This design was run with modified .lib files in place of the original ASAP7 PDK's. Gate delays, capacitances and power were changed (see the excerpt below), so these are not the results of the original ASAP7. The PDK's .lef, .gds and wire RC files are unchanged.

<file path="config.mk">
export PLATFORM = asap7
export DESIGN_NAME = load_align_unit
export DESIGN_NICKNAME = d
export VERILOG_FILES = /design/src/rtl/load_pkg.sv /design/src/rtl/load_extract.sv /design/src/rtl/load_align_unit.sv
export SDC_FILE = /design/constraint.sdc
export NUM_CORES = 1
export LEC_CHECK = 0
export BUFFER_PORTS_ARGS = -buffer_cell BUFx2_ASAP7_75t_R
export CORE_ASPECT_RATIO = 1.25
export CORE_UTILIZATION = 25
export CORNER = TC
export DETAILED_ROUTE_END_ITERATION = 7
export PLACE_DENSITY_LB_ADDON = 0.05
export SYNTH_ARGS = -nofsm -noshare
export SYNTH_HDL_FRONTEND = slang
export SYNTH_HIERARCHICAL = 1
export SYNTH_MINIMUM_KEEP_SIZE = 0
export SYNTH_SLANG_ARGS = --single-unit
export TC_NLDM_LIB_FILES = /design/modified/asap7sc7p5t_AO_RVT_TT_nldm_211120.lib /design/modified/asap7sc7p5t_INVBUF_RVT_TT_nldm_220122.lib /design/modified/asap7sc7p5t_OA_RVT_TT_nldm_211120.lib /design/modified/asap7sc7p5t_SIMPLE_RVT_TT_nldm_211120.lib /design/modified/asap7sc7p5t_SEQ_RVT_TT_nldm_220123.lib
</file>
<file path="constraint.sdc">
# times in ps, capacitances in fF
create_clock -name clk -period 833 [get_ports clk]
set_input_delay 124.95 -clock clk [delete_from_list [all_inputs] [get_ports clk]]
set_output_delay 124.95 -clock clk [all_outputs]
set_load 0.5 [all_outputs]
</file>
<file path="src/rtl/load_pkg.sv">
// Shared definitions for the load alignment unit.
// funct3 encodings, FSM states and size/legality helpers.
package load_pkg;

    localparam logic [2:0] F3_LB  = 3'b000;
    localparam logic [2:0] F3_LH  = 3'b001;
    localparam logic [2:0] F3_LW  = 3'b010;
    localparam logic [2:0] F3_LD  = 3'b011;
    localparam logic [2:0] F3_LBU = 3'b100;
    localparam logic [2:0] F3_LHU = 3'b101;
    localparam logic [2:0] F3_LWU = 3'b110;

    typedef enum logic [2:0] {
        IDLE,
        REQ0,
        WAIT0,
        REQ1,
        WAIT1,
        DONE
    } loadState_e;

    function automatic logic [3:0] size_bytes(input logic [2:0] funct3);
        return 4'd1 << funct3[1:0];
    endfunction

    function automatic logic funct3Legal(
        input logic [2:0] funct3,
        input logic       is64
    );
        logic ok;
        unique case (funct3)
            F3_LB, F3_LH, F3_LW, F3_LBU, F3_LHU: ok = 1'b1;
            F3_LD, F3_LWU:                       ok = is64;
            default:                             ok = 1'b0;
        endcase
        return ok;
    endfunction

endpackage

</file>
<file path="src/rtl/load_extract.sv">
// Byte selection and sign/zero extension of a load result
// taken from a two-word little-endian window.
module load_extract
    import load_pkg::*;
#(
    parameter int XLEN = 32
) (
    input  logic [2*XLEN-1:0]         words,
    input  logic [$clog2(XLEN/8)-1:0] off,
    input  logic [2:0]                funct3,
    output logic [XLEN-1:0]           data
);

    logic [XLEN-1:0] shifted;

    always_comb begin
        shifted = XLEN'(words >> {off, 3'b000});
        case (funct3[1:0])
            2'b00: begin
                data = funct3[2] ? XLEN'(shifted[7:0])
                                 : XLEN'($signed(shifted[7:0]));
            end
            2'b01: begin
                data = funct3[2] ? XLEN'(shifted[15:0])
                                 : XLEN'($signed(shifted[15:0]));
            end
            2'b10: begin
                data = funct3[2] ? XLEN'(shifted[31:0])
                                 : XLEN'($signed(shifted[31:0]));
            end
            default: data = shifted;
        endcase
    end

endmodule

</file>
<file path="src/rtl/load_align_unit.sv">
// Load unit: issues one or two aligned word reads per request and
// returns the aligned, extended result over a valid/ready handshake.
module load_align_unit
    import load_pkg::*;
#(
    parameter int XLEN   = 32,
    parameter int ADDR_W = 32
) (
    input  logic              clk,
    input  logic              reset,
    input  logic              req_valid,
    output logic              req_ready,
    input  logic [ADDR_W-1:0] req_addr,
    input  logic [2:0]        req_funct3,
    output logic              mem_req_valid,
    input  logic              mem_req_ready,
    output logic [ADDR_W-1:0] mem_addr,
    input  logic              mem_rsp_valid,
    input  logic [XLEN-1:0]   mem_rdata,
    output logic              rsp_valid,
    input  logic              rsp_ready,
    output logic [XLEN-1:0]   rsp_data,
    output logic              rsp_err
);

    localparam int   NB    = XLEN / 8;
    localparam int   OFF_W = $clog2(NB);
    localparam logic IS64  = (XLEN == 64);

    loadState_e        state;
    logic [OFF_W-1:0]  offQ;
    logic [2:0]        f3Q;
    logic              crossQ;
    logic [XLEN-1:0]   word0;

    logic [OFF_W-1:0]  reqOff;
    logic [4:0]        reqEnd;
    logic              reqCross;
    logic              reqLegal;
    logic [ADDR_W-1:0] reqAligned;
    logic [XLEN-1:0]   wordHi;
    logic [XLEN-1:0]   wordLo;
    logic [XLEN-1:0]   extData;

    assign reqOff     = req_addr[OFF_W-1:0];
    assign reqEnd     = 5'(reqOff) + 5'(size_bytes(req_funct3));
    assign reqCross   = reqEnd > 5'(NB);
    assign reqLegal   = funct3Legal(req_funct3, IS64);
    assign reqAligned = {req_addr[ADDR_W-1:OFF_W], {OFF_W{1'b0}}};

    // The final word is taken straight off the bus so the result
    // can be registered in the same cycle it arrives.
    assign wordHi = (state == WAIT1) ? mem_rdata : '0;
    assign wordLo = (state == WAIT1) ? word0 : mem_rdata;

    load_extract #(
        .XLEN(XLEN)
    ) uExtract (
        .words ({wordHi, wordLo}),
        .off   (offQ),
        .funct3(f3Q),
        .data  (extData)
    );

    always_ff @(posedge clk) begin
        if (reset) begin
            state         <= IDLE;
            req_ready     <= 1'b1;
            mem_req_valid <= 1'b0;
            mem_addr      <= '0;
            rsp_valid     <= 1'b0;
            rsp_data      <= '0;
            rsp_err       <= 1'b0;
            offQ          <= '0;
            f3Q           <= '0;
            crossQ        <= 1'b0;
            word0         <= '0;
        end else begin
            unique case (state)
                IDLE: begin
                    if (req_valid) begin
                        offQ      <= reqOff;
                        f3Q       <= req_funct3;
                        crossQ    <= reqCross;
                        req_ready <= 1'b0;
                        if (reqLegal) begin
                            state         <= REQ0;
                            mem_req_valid <= 1'b1;
                            mem_addr      <= reqAligned;
                        end else begin
                            state     <= DONE;
                            rsp_valid <= 1'b1;
                            rsp_err   <= 1'b1;
                            rsp_data  <= '0;
                        end
                    end
                end
                REQ0: begin
                    if (mem_req_ready) begin
                        mem_req_valid <= 1'b0;
                        state         <= WAIT0;
                    end
                end
                WAIT0: begin
                    if (mem_rsp_valid) begin
                        word0 <= mem_rdata;
                        if (crossQ) begin
                            state         <= REQ1;
                            mem_req_valid <= 1'b1;
                            mem_addr      <= mem_addr + ADDR_W'(NB);
                        end else begin
                            state     <= DONE;
                            rsp_valid <= 1'b1;
                            rsp_err   <= 1'b0;
                            rsp_data  <= extData;
                        end
                    end
                end
                REQ1: begin
                    if (mem_req_ready) begin
                        mem_req_valid <= 1'b0;
                        state         <= WAIT1;
                    end
                end
                WAIT1: begin
                    if (mem_rsp_valid) begin
                        state     <= DONE;
                        rsp_valid <= 1'b1;
                        rsp_err   <= 1'b0;
                        rsp_data  <= extData;
                    end
                end
                DONE: begin
                    if (rsp_ready) begin
                        state     <= IDLE;
                        rsp_valid <= 1'b0;
                        req_ready <= 1'b1;
                    end
                end
                default: state <= IDLE;
            endcase
        end
    end

endmodule
</file>
<file path="asap7_excerpts/config.mk">
# Excerpt of asap7/config.mk
# The design's config.mk overrides what is set with ?=.
export DONT_USE_CELLS          = *x1p*_ASAP7* *xp*_ASAP7*
export DONT_USE_CELLS          += SDF* ICG*
export IO_PLACER_H             ?= M4
export IO_PLACER_V             ?= M5
export MIN_ROUTING_LAYER       ?= M2
export MIN_CLK_ROUTING_LAYER   ?= M4
export MAX_ROUTING_LAYER       ?= M7
</file>
<file path="asap7_excerpts/tech.lef">
# Excerpt of asap7/lef/asap7_tech_1x_201209.lef
LAYER M2
  TYPE ROUTING ;
  DIRECTION HORIZONTAL ;
  WIDTH 0.018 ;
  PITCH 0.045 0.036 ;
END M2
LAYER M3
  TYPE ROUTING ;
  DIRECTION VERTICAL ;
  PITCH 0.036 ;
  WIDTH 0.018 ;
END M3
LAYER M4
  TYPE ROUTING ;
  DIRECTION HORIZONTAL ;
  PITCH 0.048 ;
  WIDTH 0.024 ;
END M4
LAYER M5
  TYPE ROUTING ;
  DIRECTION VERTICAL ;
  PITCH 0.048 ;
  WIDTH 0.024 ;
END M5
LAYER M6
  TYPE ROUTING ;
  DIRECTION HORIZONTAL ;
  PITCH 0.064 ;
  WIDTH 0.032 ;
END M6
LAYER M7
  TYPE ROUTING ;
  DIRECTION VERTICAL ;
  PITCH 0.064 ;
  WIDTH 0.032 ;
  TYPE ROUTING ;
  DIRECTION VERTICAL ;
END M7
# Excerpt of asap7/lef/asap7sc7p5t_28_R_1x_220121a.lef
SITE asap7sc7p5t
  CLASS CORE ;
  SIZE 0.054 BY 0.270 ;
END asap7sc7p5t
</file>
<file path="asap7_excerpts/setRC.tcl">
# Excerpt of asap7/setRC.tcl
# Resistance in kohm and capacitance in fF, per um of wire. Final timing uses extracted values instead.
set_layer_rc -layer M2 -resistance 4.62311E-02 -capacitance 1.84542E-01
set_layer_rc -layer M3 -resistance 3.63251E-02 -capacitance 1.53955E-01
set_layer_rc -layer M4 -resistance 2.03083E-02 -capacitance 1.89434E-01
set_layer_rc -layer M5 -resistance 1.93005E-02 -capacitance 1.71593E-01
set_layer_rc -layer M6 -resistance 1.18619E-02 -capacitance 1.76146E-01
set_layer_rc -layer M7 -resistance 1.25311E-02 -capacitance 1.47030E-01
set_wire_rc -signal -resistance 3.23151E-02 -capacitance 1.73323E-01
set_wire_rc -clock -resistance 5.13971E-02 -capacitance 1.44549E-01
</file>
<file path="asap7_excerpts/modified/cells.lib">
/* modified .lib (not the original values) */
/* Excerpt of the modified library that the flow read. Cells: for some kinds of gate, the type with
   the most instances after synthesis (run 1). Some cells of the worst setup path after layout (run
   1) are included. Delay tables are given for some arcs of that path, cut to the rows and columns
   near its slews and loads. Where several tables fit an arc's edges, the slowest sets its delay;
   tables that set no delay on this path are left out. The other tables are samples, cut to their
   first index points. All files have the units and conditions of the first. Other cells, attributes
   and tables are omitted. */
/* /design/modified/asap7sc7p5t_AO_RVT_TT_nldm_211120.lib (modified) */
library (asap7sc7p5t_AO_RVT_TT_nldm_211120) {
  delay_model : table_lookup;
  capacitive_load_unit (1,ff);
  leakage_power_unit : "1pW";
  time_unit : "1ps";
  voltage_unit : "1V";
  input_threshold_pct_fall : 50;
  input_threshold_pct_rise : 50;
  nom_voltage : 0.7;
  output_threshold_pct_fall : 50;
  output_threshold_pct_rise : 50;
  slew_lower_threshold_pct_fall : 10;
  slew_lower_threshold_pct_rise : 10;
  slew_upper_threshold_pct_fall : 90;
  slew_upper_threshold_pct_rise : 90;
  lu_table_template (delay_template_7x7_x1) {
    variable_1 : input_net_transition;
    variable_2 : total_output_net_capacitance;
  }
  cell (AO21x1_ASAP7_75t_R) {
    area : 0.08748;
    leakage_power () {
      value : 165.013;
    }
    pin (Y) {
      direction : output;
      function : "(A1 * A2) + (B)";
      timing () {
        related_pin : "B";
        timing_sense : positive_unate;
        timing_type : combinational;
        when : "(!A1 * A2)";
        cell_rise (delay_template_7x7_x1) {
          index_1 ("20, 40");
          index_2 ("0.72, 1.44, 2.88");
          values ( \
            "21.6251, 25.2522, 32.1133", \
            "26.4766, 30.1613, 37.0963" \
          );
        }
      }
    }
    pin (A1) {
      direction : input;
      capacitance : 0.383657;
    }
    pin (A2) {
      direction : input;
      capacitance : 0.393314;
    }
    pin (B) {
      direction : input;
      capacitance : 0.393809;
    }
  }
}
/* /design/modified/asap7sc7p5t_INVBUF_RVT_TT_nldm_220122.lib (modified) */
library (asap7sc7p5t_INVBUF_RVT_TT_nldm_211120) {
  lu_table_template (delay_template_7x7_x1) {
    variable_1 : input_net_transition;
    variable_2 : total_output_net_capacitance;
  }
  cell (BUFx2_ASAP7_75t_R) {
    area : 0.0729;
    leakage_power () {
      value : 180.082;
    }
    pin (Y) {
      direction : output;
      function : "A";
    }
    pin (A) {
      direction : input;
      capacitance : 0.432766;
    }
  }
  cell (BUFx6f_ASAP7_75t_R) {
    area : 0.1458;
    pin (Y) {
      direction : output;
      function : "A";
      timing () {
        related_pin : "A";
        timing_sense : positive_unate;
        timing_type : combinational;
        cell_fall (delay_template_7x7_x1) {
          index_1 ("80, 160");
          index_2 ("23.04, 46.08");
          values ( \
            "72.1921, 91.1163", \
            "90.1795, 109.214" \
          );
        }
      }
    }
    pin (A) {
      direction : input;
      capacitance : 0.974325;
    }
  }
  cell (INVx1_ASAP7_75t_R) {
    area : 0.04374;
    leakage_power () {
      value : 87.4815;
    }
    pin (Y) {
      direction : output;
      function : "!A";
      timing () {
        related_pin : "A";
        timing_sense : negative_unate;
        timing_type : combinational;
        cell_fall (delay_template_7x7_x1) {
          index_1 ("20, 40, 80");
          index_2 ("0.72, 1.44, 2.88, 5.76");
          values ( \
            "11.2178, 14.8455, 20.4259, 30.7437", \
            "14.7286, 19.7831, 27.2874, 38.9044", \
            "19.2668, 26.3269, 36.8482, 52.3282" \
          );
        }
      }
    }
    pin (A) {
      direction : input;
      capacitance : 0.626127;
    }
  }
}
/* /design/modified/asap7sc7p5t_OA_RVT_TT_nldm_211120.lib (modified) */
library (asap7sc7p5t_OA_RVT_TT_nldm_211120) {
  lu_table_template (delay_template_7x7_x1) {
    variable_1 : input_net_transition;
    variable_2 : total_output_net_capacitance;
  }
  power_lut_template (power_template_7x7_x1) {
    variable_1 : input_transition_time;
    variable_2 : total_output_net_capacitance;
  }
  cell (OA211x2_ASAP7_75t_R) {
    area : 0.11664;
    leakage_power () {
      value : 153.693;
    }
    pin (Y) {
      direction : output;
      function : "(A1 * B * C) + (A2 * B * C)";
      internal_power () {
        related_pin : "C";
        when : "(!A1 * A2 * B)";
        rise_power (power_template_7x7_x1) {
          index_1 ("5, 10");
          index_2 ("1.44, 2.88");
          values ( \
            "0.158732, 0.163946", \
            "0.15707, 0.162401" \
          );
        }
      }
    }
    pin (A1) {
      direction : input;
      capacitance : 0.497854;
    }
    pin (A2) {
      direction : input;
      capacitance : 0.527246;
    }
    pin (B) {
      direction : input;
      capacitance : 0.401688;
    }
    pin (C) {
      direction : input;
      capacitance : 0.412543;
    }
  }
  cell (OAI21x1_ASAP7_75t_R) {
    area : 0.11664;
    pin (Y) {
      direction : output;
      function : "(!A1 * !A2) + (!B)";
      timing () {
        related_pin : "B";
        timing_sense : negative_unate;
        timing_type : combinational;
        when : "(!A1 * A2)";
        cell_rise (delay_template_7x7_x1) {
          index_1 ("10, 20, 40");
          index_2 ("0.72, 1.44, 2.88");
          values ( \
            "12.164, 14.7606, 19.4259", \
            "16.0966, 19.6424, 25.4213", \
            "21.4123, 26.4638, 34.4232" \
          );
        }
      }
    }
    pin (A1) {
      direction : input;
      capacitance : 1.13465;
    }
    pin (A2) {
      direction : input;
      capacitance : 0.971547;
    }
    pin (B) {
      direction : input;
      capacitance : 1.2757;
    }
  }
}
/* /design/modified/asap7sc7p5t_SIMPLE_RVT_TT_nldm_211120.lib (modified) */
library (asap7sc7p5t_SIMPLE_RVT_TT_nldm_211120) {
  lu_table_template (delay_template_7x7_x1) {
    variable_1 : input_net_transition;
    variable_2 : total_output_net_capacitance;
  }
  power_lut_template (power_template_7x7_x1) {
    variable_1 : input_transition_time;
    variable_2 : total_output_net_capacitance;
  }
  cell (AND2x2_ASAP7_75t_R) {
    area : 0.08748;
    leakage_power () {
      value : 274.108;
    }
    pin (Y) {
      direction : output;
      function : "(A * B)";
      timing () {
        related_pin : "A";
        timing_sense : positive_unate;
        timing_type : combinational;
        cell_rise (delay_template_7x7_x1) {
          index_1 ("5, 10, 20");
          index_2 ("1.44, 2.88, 5.76");
          values ( \
            "20.014, 23.7046, 30.1166", \
            "21.2616, 24.941, 31.3777", \
            "23.6393, 27.3124, 33.7327" \
          );
        }
      }
    }
    pin (A) {
      direction : input;
      capacitance : 0.454326;
    }
    pin (B) {
      direction : input;
      capacitance : 0.494743;
    }
  }
  cell (NAND2x1_ASAP7_75t_R) {
    area : 0.08748;
    leakage_power () {
      value : 108.57;
    }
    pin (Y) {
      direction : output;
      function : "(!A) + (!B)";
      timing () {
        related_pin : "B";
        timing_sense : negative_unate;
        timing_type : combinational;
        cell_rise (delay_template_7x7_x1) {
          index_1 ("20, 40");
          index_2 ("0.72, 1.44");
          values ( \
            "19.9626, 25.1699", \
            "26.6639, 33.7685" \
          );
        }
      }
      internal_power () {
        related_pin : "B";
        rise_power (power_template_7x7_x1) {
          index_1 ("5, 10, 20");
          index_2 ("0.72, 1.44");
          values ( \
            "0.157055, 0.163302", \
            "0.150876, 0.155771", \
            "0.144764, 0.148488" \
          );
        }
      }
    }
    pin (A) {
      direction : input;
      capacitance : 0.871361;
    }
    pin (B) {
      direction : input;
      capacitance : 0.871491;
    }
  }
  cell (NOR2x1_ASAP7_75t_R) {
    area : 0.08748;
    leakage_power () {
      value : 133.762;
    }
    pin (Y) {
      direction : output;
      function : "(!A * !B)";
      timing () {
        related_pin : "B";
        timing_sense : negative_unate;
        timing_type : combinational;
        cell_rise (delay_template_7x7_x1) {
          index_1 ("80, 160");
          index_2 ("0.72, 1.44");
          values ( \
            "23.2834, 30.8389", \
            "29.5615, 39.6414" \
          );
        }
      }
    }
    pin (A) {
      direction : input;
      capacitance : 0.931265;
    }
    pin (B) {
      direction : input;
      capacitance : 0.945977;
    }
  }
  cell (OR3x1_ASAP7_75t_R) {
    area : 0.08748;
    pin (Y) {
      direction : output;
      function : "(A) + (B) + (C)";
      timing () {
        related_pin : "B";
        timing_sense : positive_unate;
        timing_type : combinational;
        cell_fall (delay_template_7x7_x1) {
          index_1 ("40, 80");
          index_2 ("2.88, 5.76, 11.52");
          values ( \
            "80.2073, 98.5912, 132.631", \
            "92.9171, 111.845, 146.311" \
          );
        }
      }
    }
    pin (A) {
      direction : input;
      capacitance : 0.556018;
    }
    pin (B) {
      direction : input;
      capacitance : 0.519878;
    }
    pin (C) {
      direction : input;
      capacitance : 0.520147;
    }
  }
  cell (OR4x1_ASAP7_75t_R) {
    area : 0.10206;
    leakage_power () {
      value : 103.039;
    }
    pin (Y) {
      direction : output;
      function : "(A) + (B) + (C) + (D)";
    }
    pin (A) {
      direction : input;
      capacitance : 0.560404;
    }
    pin (B) {
      direction : input;
      capacitance : 0.518744;
    }
    pin (C) {
      direction : input;
      capacitance : 0.51491;
    }
    pin (D) {
      direction : input;
      capacitance : 0.533198;
    }
  }
  cell (TIELOx1_ASAP7_75t_R) {
    area : 0.04374;
    leakage_power () {
      value : 2.83106;
    }
    pin (L) {
      direction : output;
      function : "0";
    }
  }
}
/* /design/modified/asap7sc7p5t_SEQ_RVT_TT_nldm_220123.lib (modified) */
library (asap7sc7p5t_SEQ_RVT_TT_nldm_220123) {
  lu_table_template (delay_template_7x7) {
    variable_1 : input_net_transition;
    variable_2 : total_output_net_capacitance;
  }
  power_lut_template (passive_power_template_7x1) {
    variable_1 : input_transition_time;
  }
  cell (DFFHQNx1_ASAP7_75t_R) {
    area : 0.2916;
    leakage_power () {
      value : 365.282;
    }
    pin (QN) {
      direction : output;
      function : "IQN";
      timing () {
        related_pin : "CLK";
        timing_sense : non_unate;
        timing_type : rising_edge;
        cell_rise (delay_template_7x7) {
          index_1 ("20, 40");
          index_2 ("0.72, 1.44, 2.88");
          values ( \
            "56.5379, 61.8568, 70.5084", \
            "62.4247, 67.7461, 76.4039" \
          );
        }
      }
    }
    pin (CLK) {
      direction : input;
      capacitance : 0.346557;
      internal_power () {
        when : "(!D * !QN)";
        fall_power (passive_power_template_7x1) {
          index_1 ("5, 10");
          values ( \
            "0.682866, 0.678782" \
          );
        }
      }
    }
    pin (D) {
      direction : input;
      capacitance : 0.40794;
    }
    ff (IQN,IQNN) {
      clocked_on : "CLK";
      next_state : "!D";
    }
  }
}
</file>
The following results are with the modified .lib, not the original.
==> Use of the excerpt's cells after synthesis (run 1) <==
{ "synth_cell_usage": {"columns": ["cell_type", "count", "area_um2"], "rows": [
  ["INVx1", 147, 6.430],
  ["BUFx2", 111, 8.092],
  ["DFFHQNx1", 107, 31.201],
  ["NAND2x1", 98, 8.573],
  ["OA211x2", 84, 9.798],
  ["AO21x1", 81, 7.086],
  ["OR4x1", 59, 6.022],
  ["AND2x2", 57, 4.986],
  ["NOR2x1", 50, 4.374],
  ["OR3x1", 47, 4.112],
  ["OAI21x1", 44, 5.132],
  ["BUFx6f", 3, 0.437],
  ["TIELOx1", 1, 0.044],
  ["other types (25)", 196, 22.526],
  ["all cells", 1085, 118.812]
]} }

==> Worst setup path after layout (run 1), arc by arc <==
Loads are pin plus wire capacitance. Wire resistance can move a delay away from a plain table lookup.
{ "layout_path_start": {"path_kind": "register to register", "launch_clk_at_ps": 86.8} }
{ "layout_arcs": {"columns": ["cell_type", "arc", "edge_in_out", "input_wire_delay_ps", "input_slew_ps", "load_fF", "arc_delay_ps", "t_out_ps"], "rows": [
  ["DFFHQNx1", "CLK to QN", "rise to rise", 0.0, 27.7, 1.37, 63.6, 150.3],
  ["INVx1", "A to Y", "rise to fall", 0.1, 26.1, 4.95, 30.0, 180.4],
  ["OR3x1", "B to Y", "fall to fall", 0.5, 43.7, 7.71, 110.7, 291.6],
  ["BUFx6f", "A to Y", "fall to fall", 1.4, 108.6, 44.39, 78.7, 371.6],
  ["NOR2x1", "B to Y", "fall to rise", 27.3, 127.7, 0.45, 23.7, 422.6],
  ["AO21x1", "B to Y", "rise to rise", 0.0, 32.0, 2.84, 34.8, 457.3],
  ["NAND2x1", "B to Y", "rise to fall", 0.3, 36.5, 1.08, 21.5, 479.2],
  ["OA211x2", "B to Y", "fall to fall", 0.1, 44.8, 0.61, 75.4, 554.6],
  ["OR3x1", "C to Y", "fall to fall", 0.1, 28.7, 1.70, 66.5, 621.2],
  ["NAND2x1", "B to Y", "fall to rise", 0.4, 36.5, 0.66, 24.9, 646.5],
  ["INVx1", "A to Y", "rise to fall", 0.0, 52.4, 0.63, 15.4, 662.0],
  ["OR4x1", "A to Y", "fall to fall", 0.0, 17.0, 1.37, 67.3, 729.4],
  ["OAI21x1", "B to Y", "fall to rise", 0.1, 38.3, 0.53, 19.6, 749.1]
]} }
{ "layout_path_end": {"arrival_ps": 749.1, "required_time_ps": 902.9, "slack_ps": 153.8} }

The following results are with the modified .lib, not the original.
==> results of run 1 <==
[layout make-up]
| type | instances | area share (%) |
|---|---|---|
| tie | 2 | 0.0683 |
| clock buffer | 13 | 1.95 |
| tap | 178 | 4.05 |
| clock inverter | 3 | 0.171 |
| sequential | 107 | 24.4 |
| multi-input combinational | 698 | 55.3 |
| timing repair buffer | 154 | 9.04 |
| inverter | 147 | 5.05 |
[report_power, final]
part	total [uW]	switching, uW	internal (uW)
registers	253	21.5	232
logic	364	216	148
clock network	111	48.8	62.6
[cells in the final DEF, fill, tap and decap left out, drive strengths merged, types with 2 or more instances in the layout]
cell type,count
INV,150
TIELO,2
AOI21,26
AO32,7
OR4,60
OAI22,2
DFFHQN,107
BUF,167
OR3,49
AND3,10
AO21,81
OR5,4
NAND2,99
OAI21,44
AO221,3
OR2,51
AND4,2
OA211,84
OA21,45
NOR3,2
AOI221,6
AOI211,18
NOR2,50
AND2,49
[metrics by stage]
stage / worst slack (ps) / hold slack (ps)
6_report: 154 / 56.6
5_1_grt: 126 / 60.8
4_1_cts: 152 / 57.2
3_3_place_gp: 169 / 57.2
2_1_floorplan: 175 / 54.9
3_5_place_dp: 162 / 57.2
[final timing paths]
kind	startpoint	to	slack (ps)
worst max-delay path	state[0]	rsp_data[11]	154
worst min-delay path	rsp_valid	rsp_valid	57
worst max register to register	state[0]	rsp_data[11]	154
worst min register to register	rsp_valid	rsp_valid	57
[per-layer routing]
layer,GRT usage (%),vias up,share of wire (%)
M3,17.3,349,54
M7,0,-,0
M5,1.84,0,2.3
M4,2.47,74,5.5
M6,0,0,0
M2,15.7,5077,39
M1,-,3706,-
[worst reg2reg max path: cells and delay by family (launching register included)]
kind | cells | stage delay, ps
and+or+nand+nor | 6 | 343
AOI/OAI and AO/OA | 3 | 130
DFF | 1 | 64
buffers and inverters | 3 | 126
[flip-flops by register name, summed over array words and instances, names as in the netlist]
name / count
mem_req_valid: 1
rsp_err: 1
f3Q: 3
offQ: 2
rsp_data: 32
req_ready: 1
rsp_valid: 1
word0: 32
state: 3
mem_addr: 30
crossQ: 1
==> flow_metrics.env, run 1 <==
export IMPL_outcome="completed"
export IMPL_route_m3_wl_microns=1950
export IMPL_path_max_fanout=56
export IMPL_hold_buffers=0
export IMPL_timing_final_crit_share_pct=81.5
export IMPL_place_inst=1286
export IMPL_max_cap_viol_count=0
export IMPL_fp_row_count=89
export IMPL_hpwlAfterDp_microns=2680
export IMPL_die_height_microns=26.3
export IMPL_crit_buf_inv=3
export IMPL_wirelength_microns=3640
export IMPL_reg2regPathDepth=12
export IMPL_peakVddDrop_mv=1.06
export IMPL_cts_root_buf="BUFx8"
export IMPL_io_pins=141
export IMPL_portBuffers=138
export IMPL_first_iter_violations=193
export IMPL_place_area_sq_um=125
export IMPL_startpoint_type="flip-flop"
export IMPL_overflow=0
export IMPL_avgViaCountPerCell=7.07
export IMPL_vias=9206
export IMPL_route_detailed_drc=0
export IMPL_clkLatencyLatePin_ps=88
export IMPL_die_w_microns=21.4
export IMPL_critPathMaxStageDelay_ps=111
export IMPL_clk_pin_slew_worst_paths_ps=28
export IMPL_drive_gt1_share_pct=36.4
export IMPL_slew_limit_headroom_pct=18.9
export IMPL_clock_sinks=107
export IMPL_routedWlPerCell_microns=2.79
export IMPL_end_kind="flip-flop"
export IMPL_synth_area_per_cell_sq_um=0.110
export IMPL_num_fill_cells=2318
export IMPL_crit_cells=12
export IMPL_cts_tree="done"
export IMPL_cp_cell_sequence="INVx1, OR3x1, BUFx6f, NOR2x1, AO21x1, NAND2x1, OA211x2, OR3x1, NAND2x1, INVx1, OR4x1, OAI21x1"
export IMPL_min_path_cells=1
export IMPL_rsz0062_at_grt="no"
export IMPL_coreArea_sq_um=466
export IMPL_wl_m2_microns=1400
export IMPL_cts_setup_buffers=0
export IMPL_skew_ps=5.31
export IMPL_cp_arrival_ps=749
export IMPL_grt_first_pass_wirelength_microns=5320
export IMPL_total_power_uw=729
export IMPL_multi_input_area_sq_um=70.8
export IMPL_ys_warn_count=33
export IMPL_grt_max_degree=65
export IMPL_power_density_nw_per_um2=5690
export IMPL_syn_to_final_growth_pct=8.43
export IMPL_num_nets_final=1192
export IMPL_finalInstanceArea_sq_um=128
export IMPL_clock_fmax_ghz=1.47
export IMPL_path_class="flip-flop to flip-flop"
export IMPL_cts_resized=0
export IMPL_fin_util_pct=27.5
export IMPL_track_usage_pct=7.75
export IMPL_numCtsBuffers=9
export IMPL_p_leak_uw=0.154
export IMPL_cts_buffer_depth=2
export IMPL_route_m4_wl_microns=199
export IMPL_cp_slowest_cell="OR3x1"
export IMPL_tightest_slew_ps=260
export IMPL_slew_viol_final=0
export IMPL_synthCells=1077
export IMPL_critPathTopFamily="simple AND/OR/NAND/NOR gates"
export IMPL_gp_congestion=0.539
export IMPL_min_path_type="flip-flop to flip-flop"
export IMPL_firstDrtPassIters=4
export IMPL_initial_core_util_pct=25.4
export IMPL_ant_nets=0
export IMPL_fin_cells=1302
export IMPL_required_ps=903
export IMPL_setup_tns_ps=0
export IMPL_layout_min_cycle_time_ps=679
export IMPL_first_global_vias=8786
export IMPL_syn_cell_area_sq_um=118
export IMPL_setup_viol=0
export IMPL_hold_viol=0
export IMPL_htree_levels=3
export IMPL_regArea_sq_um=31.2
export IMPL_insertedDiodeCount=0
export IMPL_dieArea_sq_um=564
(Power assumes the default switching activity.)
==> inputs of run 2 (changes only) <==
Settings changed: ABC_AREA set to 1.
Clock period 833 ps to 670 ps, I/O delays scaled along.
The following results are with the modified .lib, not the original.
==> run 2 against run 1 <==
  * Die area rose by 16%
  * Design area rose by 16%
  * Hold slack barely moved
  * Global-route usage fell by 0.32 points
  * Sequential share of layout area fell by 3.3 points
  * Synthesized area rose by 18%
  * Count of clock-buffer cells in the layout fell by 3
  * Register-to-register slack got worse by 73 ps
==> flow_metrics.env, run 2 <==
export IMPL_portBuffers=138
export IMPL_crit_top_cell="AOI21x1"
export IMPL_final_cell_mix="INVx1 (231), AOI21x1 (155), BUFx2 (137), NOR2x1 (107), DFFHQNx1 (107)"
export IMPL_drive_gt1_share_pct=33.3
export IMPL_numCtsBuffers=9
export IMPL_htree_levels=3
export IMPL_grt_max_degree=67
export IMPL_cts_buffer_depth=2
export IMPL_cp_slowest_cell="DFFHQNx1"
export IMPL_reg_largest_list="rsp_data x32, word0 x32, mem_addr x30"
export IMPL_setup_viol=0
export IMPL_max_cap_viol_count=0
export IMPL_total_power_uw=1270
export IMPL_fp_row_count=97
export IMPL_insertedDiodeCount=0
export IMPL_cts_root_buf="BUFx8"
export IMPL_routedWlPerCell_microns=2.66
export IMPL_num_nets_final=1381
export IMPL_wirelength_microns=4020
export IMPL_p_leak_uw=0.187
export IMPL_p_seq_share_pct=29.5
export IMPL_route_detailed_drc=0
export IMPL_synth_area_per_cell_sq_um=0.110
export IMPL_gp_congestion=0.541
export IMPL_critPathMaxStageDelay_ps=85
export IMPL_route_m4_wl_microns=168
export IMPL_timing_final_crit_share_pct=88.0
export IMPL_num_fill_cells=2699
export IMPL_clock_sinks=107
export IMPL_slew_viol_final=0
export IMPL_power_share_switching_pct=45.6
export IMPL_clock_fmax_ghz=1.70
export IMPL_power_density_nw_per_um2=8590
export IMPL_cts_resized=0
export IMPL_synthCells=1268
export IMPL_cts_setup_buffers=0
export IMPL_coreArea_sq_um=552
export IMPL_slew_limit_headroom_pct=28.4
export IMPL_hold_buffers=0
export IMPL_die_height_microns=28.4
export IMPL_vias=10200
export IMPL_rsz0062_at_grt="no"
export IMPL_tightest_slew_ps=229
export IMPL_skew_ps=5.25
export IMPL_setup_tns_ps=0
export IMPL_required_ps=739
export IMPL_path_class="flip-flop to flip-flop"
export IMPL_p_int_uw=692
export IMPL_hold_slack_ps=56.7
export IMPL_io_pins=141
export IMPL_outcome="completed"
export IMPL_avgViaCountPerCell=6.76
export IMPL_firstDrtPassIters=3
export IMPL_end_kind="flip-flop"
export IMPL_hpwlAfterDp_microns=3010
export IMPL_combPwrFrac_pct=61.0
export IMPL_switching_power_uw=579
export IMPL_dr_max_layer_used="M5"
export IMPL_cts_tree="done"
export IMPL_wl_m2_microns=1850
export IMPL_layout_min_cycle_time_ps=589
export IMPL_ant_nets=0
export IMPL_path_max_fanout=24
export IMPL_die_w_microns=23.1
export IMPL_syn_cell_area_sq_um=139
export IMPL_fin_cells=1507
export IMPL_initial_core_util_pct=25.2
export IMPL_cp_cell_sequence="INVx2, AND3x1, BUFx6f, AND2x2, NAND2x1, AOI21x1, INVx1, AOI21x1, INVx1, AOI21x1, BUFx3, NOR2x1, INVx2, OA21x2, AND4x1, INVx1, AOI21x1"
export IMPL_grt_first_pass_wirelength_microns=5930
export IMPL_first_iter_violations=135
export IMPL_clkLatencyLatePin_ps=89
export IMPL_first_global_vias=9558
export IMPL_route_m3_wl_microns=1880
export IMPL_syn_to_final_growth_pct=6.42
export IMPL_layout_commonest_cell="INVx1"
export IMPL_ys_warn_count=33
export IMPL_track_usage_pct=7.43
export IMPL_overflow=0
export IMPL_clk_pin_slew_worst_paths_ps=29
export IMPL_cp_arrival_ps=658
export IMPL_pwr_share_clk_pct=9.5
export IMPL_dieArea_sq_um=655
export IMPL_hold_viol=0
export IMPL_min_path_type="primary input to flip-flop"
export IMPL_peakVddDrop_mv=2.05
export IMPL_place_inst=1491
export IMPL_startpoint_type="flip-flop"
run 2: layout make-up:
type / count / area (sq um) / share of cell area, %
Tap cell: 194 / 5.66 / 3.82
Clock inverter: 6 / 0.452 / 0.305
Timing Repair Buffer: 164 / 12.9 / 8.70
Inverter: 248 / 11.1 / 7.50
Clock buffer: 10 / 1.78 / 1.20
Tie cell: 2 / 0.0875 / 0.0591
Multi-Input combinational cell: 776 / 84.9 / 57.3
Sequential cell: 107 / 31.2 / 21.1
run 2: layer usage:
layer / up-vias / global-route usage, %
M7: - / 0
M3: 320 / 14.5
M2: 5629 / 18.2
M1: 4157 / -
M4: 87 / 1.42
M6: 0 / 0
M5: 0 / 1.99
run 2: path summary, 6_finish.rpt:
check | endpoint | startpoint | slack (ps) | cells after the start
max reg2reg | rsp_data[26] | state[2] | 81 | 17
max | rsp_data[26] | state[2] | 81 | 17
min reg2reg | mem_addr[4] | mem_addr[4] | 65 | 1
min | rsp_valid | rsp_ready | 57 | 3
run 2: stage by stage:
| step | cell area [sq um] | util, % | setup slack (ps) |
|---|---|---|---|
| CTS | 148 | 26.8 | 76.2 |
| global placement | 146 | 26.4 | 94.0 |
| detailed placement | 146 | 26.4 | 86.6 |
| floorplan | 139 | - | 70.5 |
| global route | 148 | 26.8 | 46.1 |
| finish | 148 | 26.8 | 80.7 |
run 2: critical path: cells and delay by family, from the launching register on:
kind	cells	cell delay [ps]
flops	1	85
compound gates	5	92
buf+inv	7	206
simple gates	5	176
run 2: power by group through the flow:
stage          combinational [uW]  sequential [uW]  clock (uW)
6_report                      776              375         120
5_1_grt                       834              379         132
4_1_cts                       792              376         126
3_5_place_dp                  790              387           0
3_3_place_gp                  792              387           0
2_1_floorplan                 739              373           0
==> inputs of run 3 (changes only) <==
Settings changed: ABC_CLOCK_PERIOD_IN_PS set to 670, BUFFER_PORTS_ARGS -buffer_cell BUFx2_ASAP7_75t_R to unset, DONT_BUFFER_PORTS set to 1, RECOVER_POWER set to 100.
The following results are with the modified .lib, not the original.
==> run 3 against run 2 <==
  * Final cell count decreased by 9.4%
  * Hold slack got worse by 46 ps
  * Count of clock-buffer cells in the layout increased by 3
  * Critical path depth unchanged
  * Sequential share of layout area increased by 1.7 points
  * Via count decreased by 6.5%
  * Critical endpoint is now rsp_data[27]
==> flow_metrics.env, run 3 (synthesis gave the netlist of run 2 again) <==
export IMPL_p_int_uw=664
export IMPL_power_density_nw_per_um2=8940
export IMPL_slew_limit_headroom_pct=21.3
export IMPL_fp_row_count=97
export IMPL_required_ps=742
export IMPL_wirelength_microns=4020
export IMPL_cp_cell_sequence="INVx2, AND3x1, BUFx3, AND2x2, AO21x1, NAND2x1, AOI21x1, INVx1, AOI21x1, INVx1, AOI21x1, NOR2x1, INVx2, OA21x2, AND4x1, INVx1, AOI21x1"
export IMPL_hpwlAfterDp_microns=2960
export IMPL_cts_root_buf="BUFx8"
export IMPL_layout_min_cycle_time_ps=626
export IMPL_drive_gt1_share_pct=25.1
export IMPL_grt_first_pass_wirelength_microns=5800
export IMPL_numCtsBuffers=9
export IMPL_htree_levels=3
export IMPL_cp_slowest_cell="AOI21x1"
export IMPL_portBuffers=0
export IMPL_die_w_microns=23.1
export IMPL_end_kind="flip-flop"
export IMPL_cts_buffer_depth=2
export IMPL_die_height_microns=28.4
export IMPL_io_pins=141
export IMPL_first_iter_violations=192
export IMPL_track_usage_pct=7.36
export IMPL_power_share_switching_pct=45.9
export IMPL_layout_commonest_cell="INVx1"
export IMPL_critPathMaxStageDelay_ps=92
export IMPL_avgViaCountPerCell=6.98
export IMPL_clkLatencyLatePin_ps=88
export IMPL_grtUsagem4_pct=2.53
export IMPL_combPwrFrac_pct=58.9
export IMPL_reg_largest_list="rsp_data x32, word0 x32, mem_addr x30"
export IMPL_dieArea_sq_um=655
export IMPL_initial_core_util_pct=25.2
export IMPL_max_cap_viol_count=0
export IMPL_path_max_fanout=16
export IMPL_final_cell_mix="INVx1 (232), AOI21x1 (155), NOR2x1 (107), DFFHQNx1 (107), AND2x2 (104)"
export IMPL_startpoint_type="flip-flop"
export IMPL_coreArea_sq_um=552
export IMPL_clock_sinks=107
export IMPL_grt_busiest_layer="M2"
export IMPL_cts_tree="done"
export IMPL_switching_power_uw=563
export IMPL_p_seq_share_pct=30.5
export IMPL_syn_to_final_growth_pct=-1.40
export IMPL_route_detailed_drc=0
export IMPL_hold_viol=0
export IMPL_clock_fmax_ghz=1.60
export IMPL_clk_pin_slew_worst_paths_ps=28
export IMPL_num_nets_final=1239
export IMPL_routedWlPerCell_microns=2.95
export IMPL_cp_arrival_ps=697
export IMPL_total_power_uw=1230
export IMPL_critPathTopFamily="compound AO/OA/AOI/OAI gates"
export IMPL_first_global_vias=8785
export IMPL_grt_max_degree=68
export IMPL_tightest_slew_ps=252
export IMPL_crit_buf_inv=6
export IMPL_firstDrtPassIters=4
export IMPL_num_fill_cells=2655
export IMPL_timing_final_crit_share_pct=93.4
export IMPL_peakVddDrop_mv=2.08
export IMPL_outcome="completed"
export IMPL_gp_congestion=0.544
export IMPL_grt_use_m3_pct=14.0
export IMPL_pwr_share_clk_pct=10.6
export IMPL_path_class="flip-flop to flip-flop"
export IMPL_use_m2_pct=17.0
export IMPL_vias=9526
export IMPL_ant_nets=0
export IMPL_slew_viol_final=0
export IMPL_crit_top_cell="AOI21x1"
export IMPL_min_path_type="primary input to flip-flop"
export IMPL_skew_ps=5.41
export IMPL_multi_input_area_sq_um=84.8
export IMPL_overflow=0
export IMPL_setup_viol=0
export IMPL_cts_resized=0
export IMPL_p_leak_uw=0.167
export IMPL_setup_tns_ps=0
export IMPL_insertedDiodeCount=0
export IMPL_rsz0062_at_grt="no"
export IMPL_regArea_sq_um=31.2
==> run 3: cell count changes in the layout (fill, tap and decap cells not counted) <==
cell and delta:
BUFx8 +3, AND2x4 -2, BUFx6f -8, INVx4 -3, INVx1 +1, INVx3 -1
AND2x2 +2, BUFx3 -4, BUFx2 -130
==> run 3: layout make-up <==
type	count	share of cell area, %
Tap cell	194	4.13
Timing Repair Buffer	22	1.37
Clock inverter	3	0.128
Multi-Input combinational cell	776	61.8
Tie cell	2	0.0638
Sequential cell	107	22.8
Clock buffer	13	1.68
Inverter	248	8.08
==> run 3: worst paths after layout <==
check / from / to / slack, ps / cells past startpoint
worst max-delay path: state[2] / rsp_data[27] / 44 / 17
worst min-delay path: reset / mem_addr[18] / 10 / 1
worst max register to register: state[2] / rsp_data[27] / 44 / 17
worst min register to register: mem_addr[4] / mem_addr[4] / 64 / 1
==> run 3: metrics by stage <==
step                      util, %  hold slack (ps)  cell area (sq um)  setup WS (ps)  instances
final                        24.9             10.4                137           44.4       1365
after detailed placement     24.5             64.7                135           39.2       1348
after CTS                    24.9             2.20                137           33.4       1364
after global placement       24.5             65.0                135           42.4       1348
after floorplan                 -             60.7                139           70.5       1269
after global routing         24.9             1.69                137           2.66       1365
==> run 3: what timing repair did <==
item	CTS	global route
setup buffers	0	0
hold endpoints to repair	0	1
hold buffers	0	1
==> run 3: power by group through the flow <==
| stage | Combinational (uW) | Clock (uW) | Sequential [uW] |
|---|---|---|---|
| detailed placement | 742 | 0 | 387 |
| finish | 722 | 131 | 374 |
| CTS | 743 | 135 | 375 |
| global placement | 742 | 0 | 387 |
| floorplan | 739 | 0 | 373 |
| global route | 779 | 141 | 378 |
==> run 3: metal layers <==
metal / vias up / wire length [microns]
M1: 3873 / -
M2: 5251 / 1750
M3: 310 / 1840
M4: 92 / 276
M5: 0 / 154
M6: 0 / 0
M7: - / 0
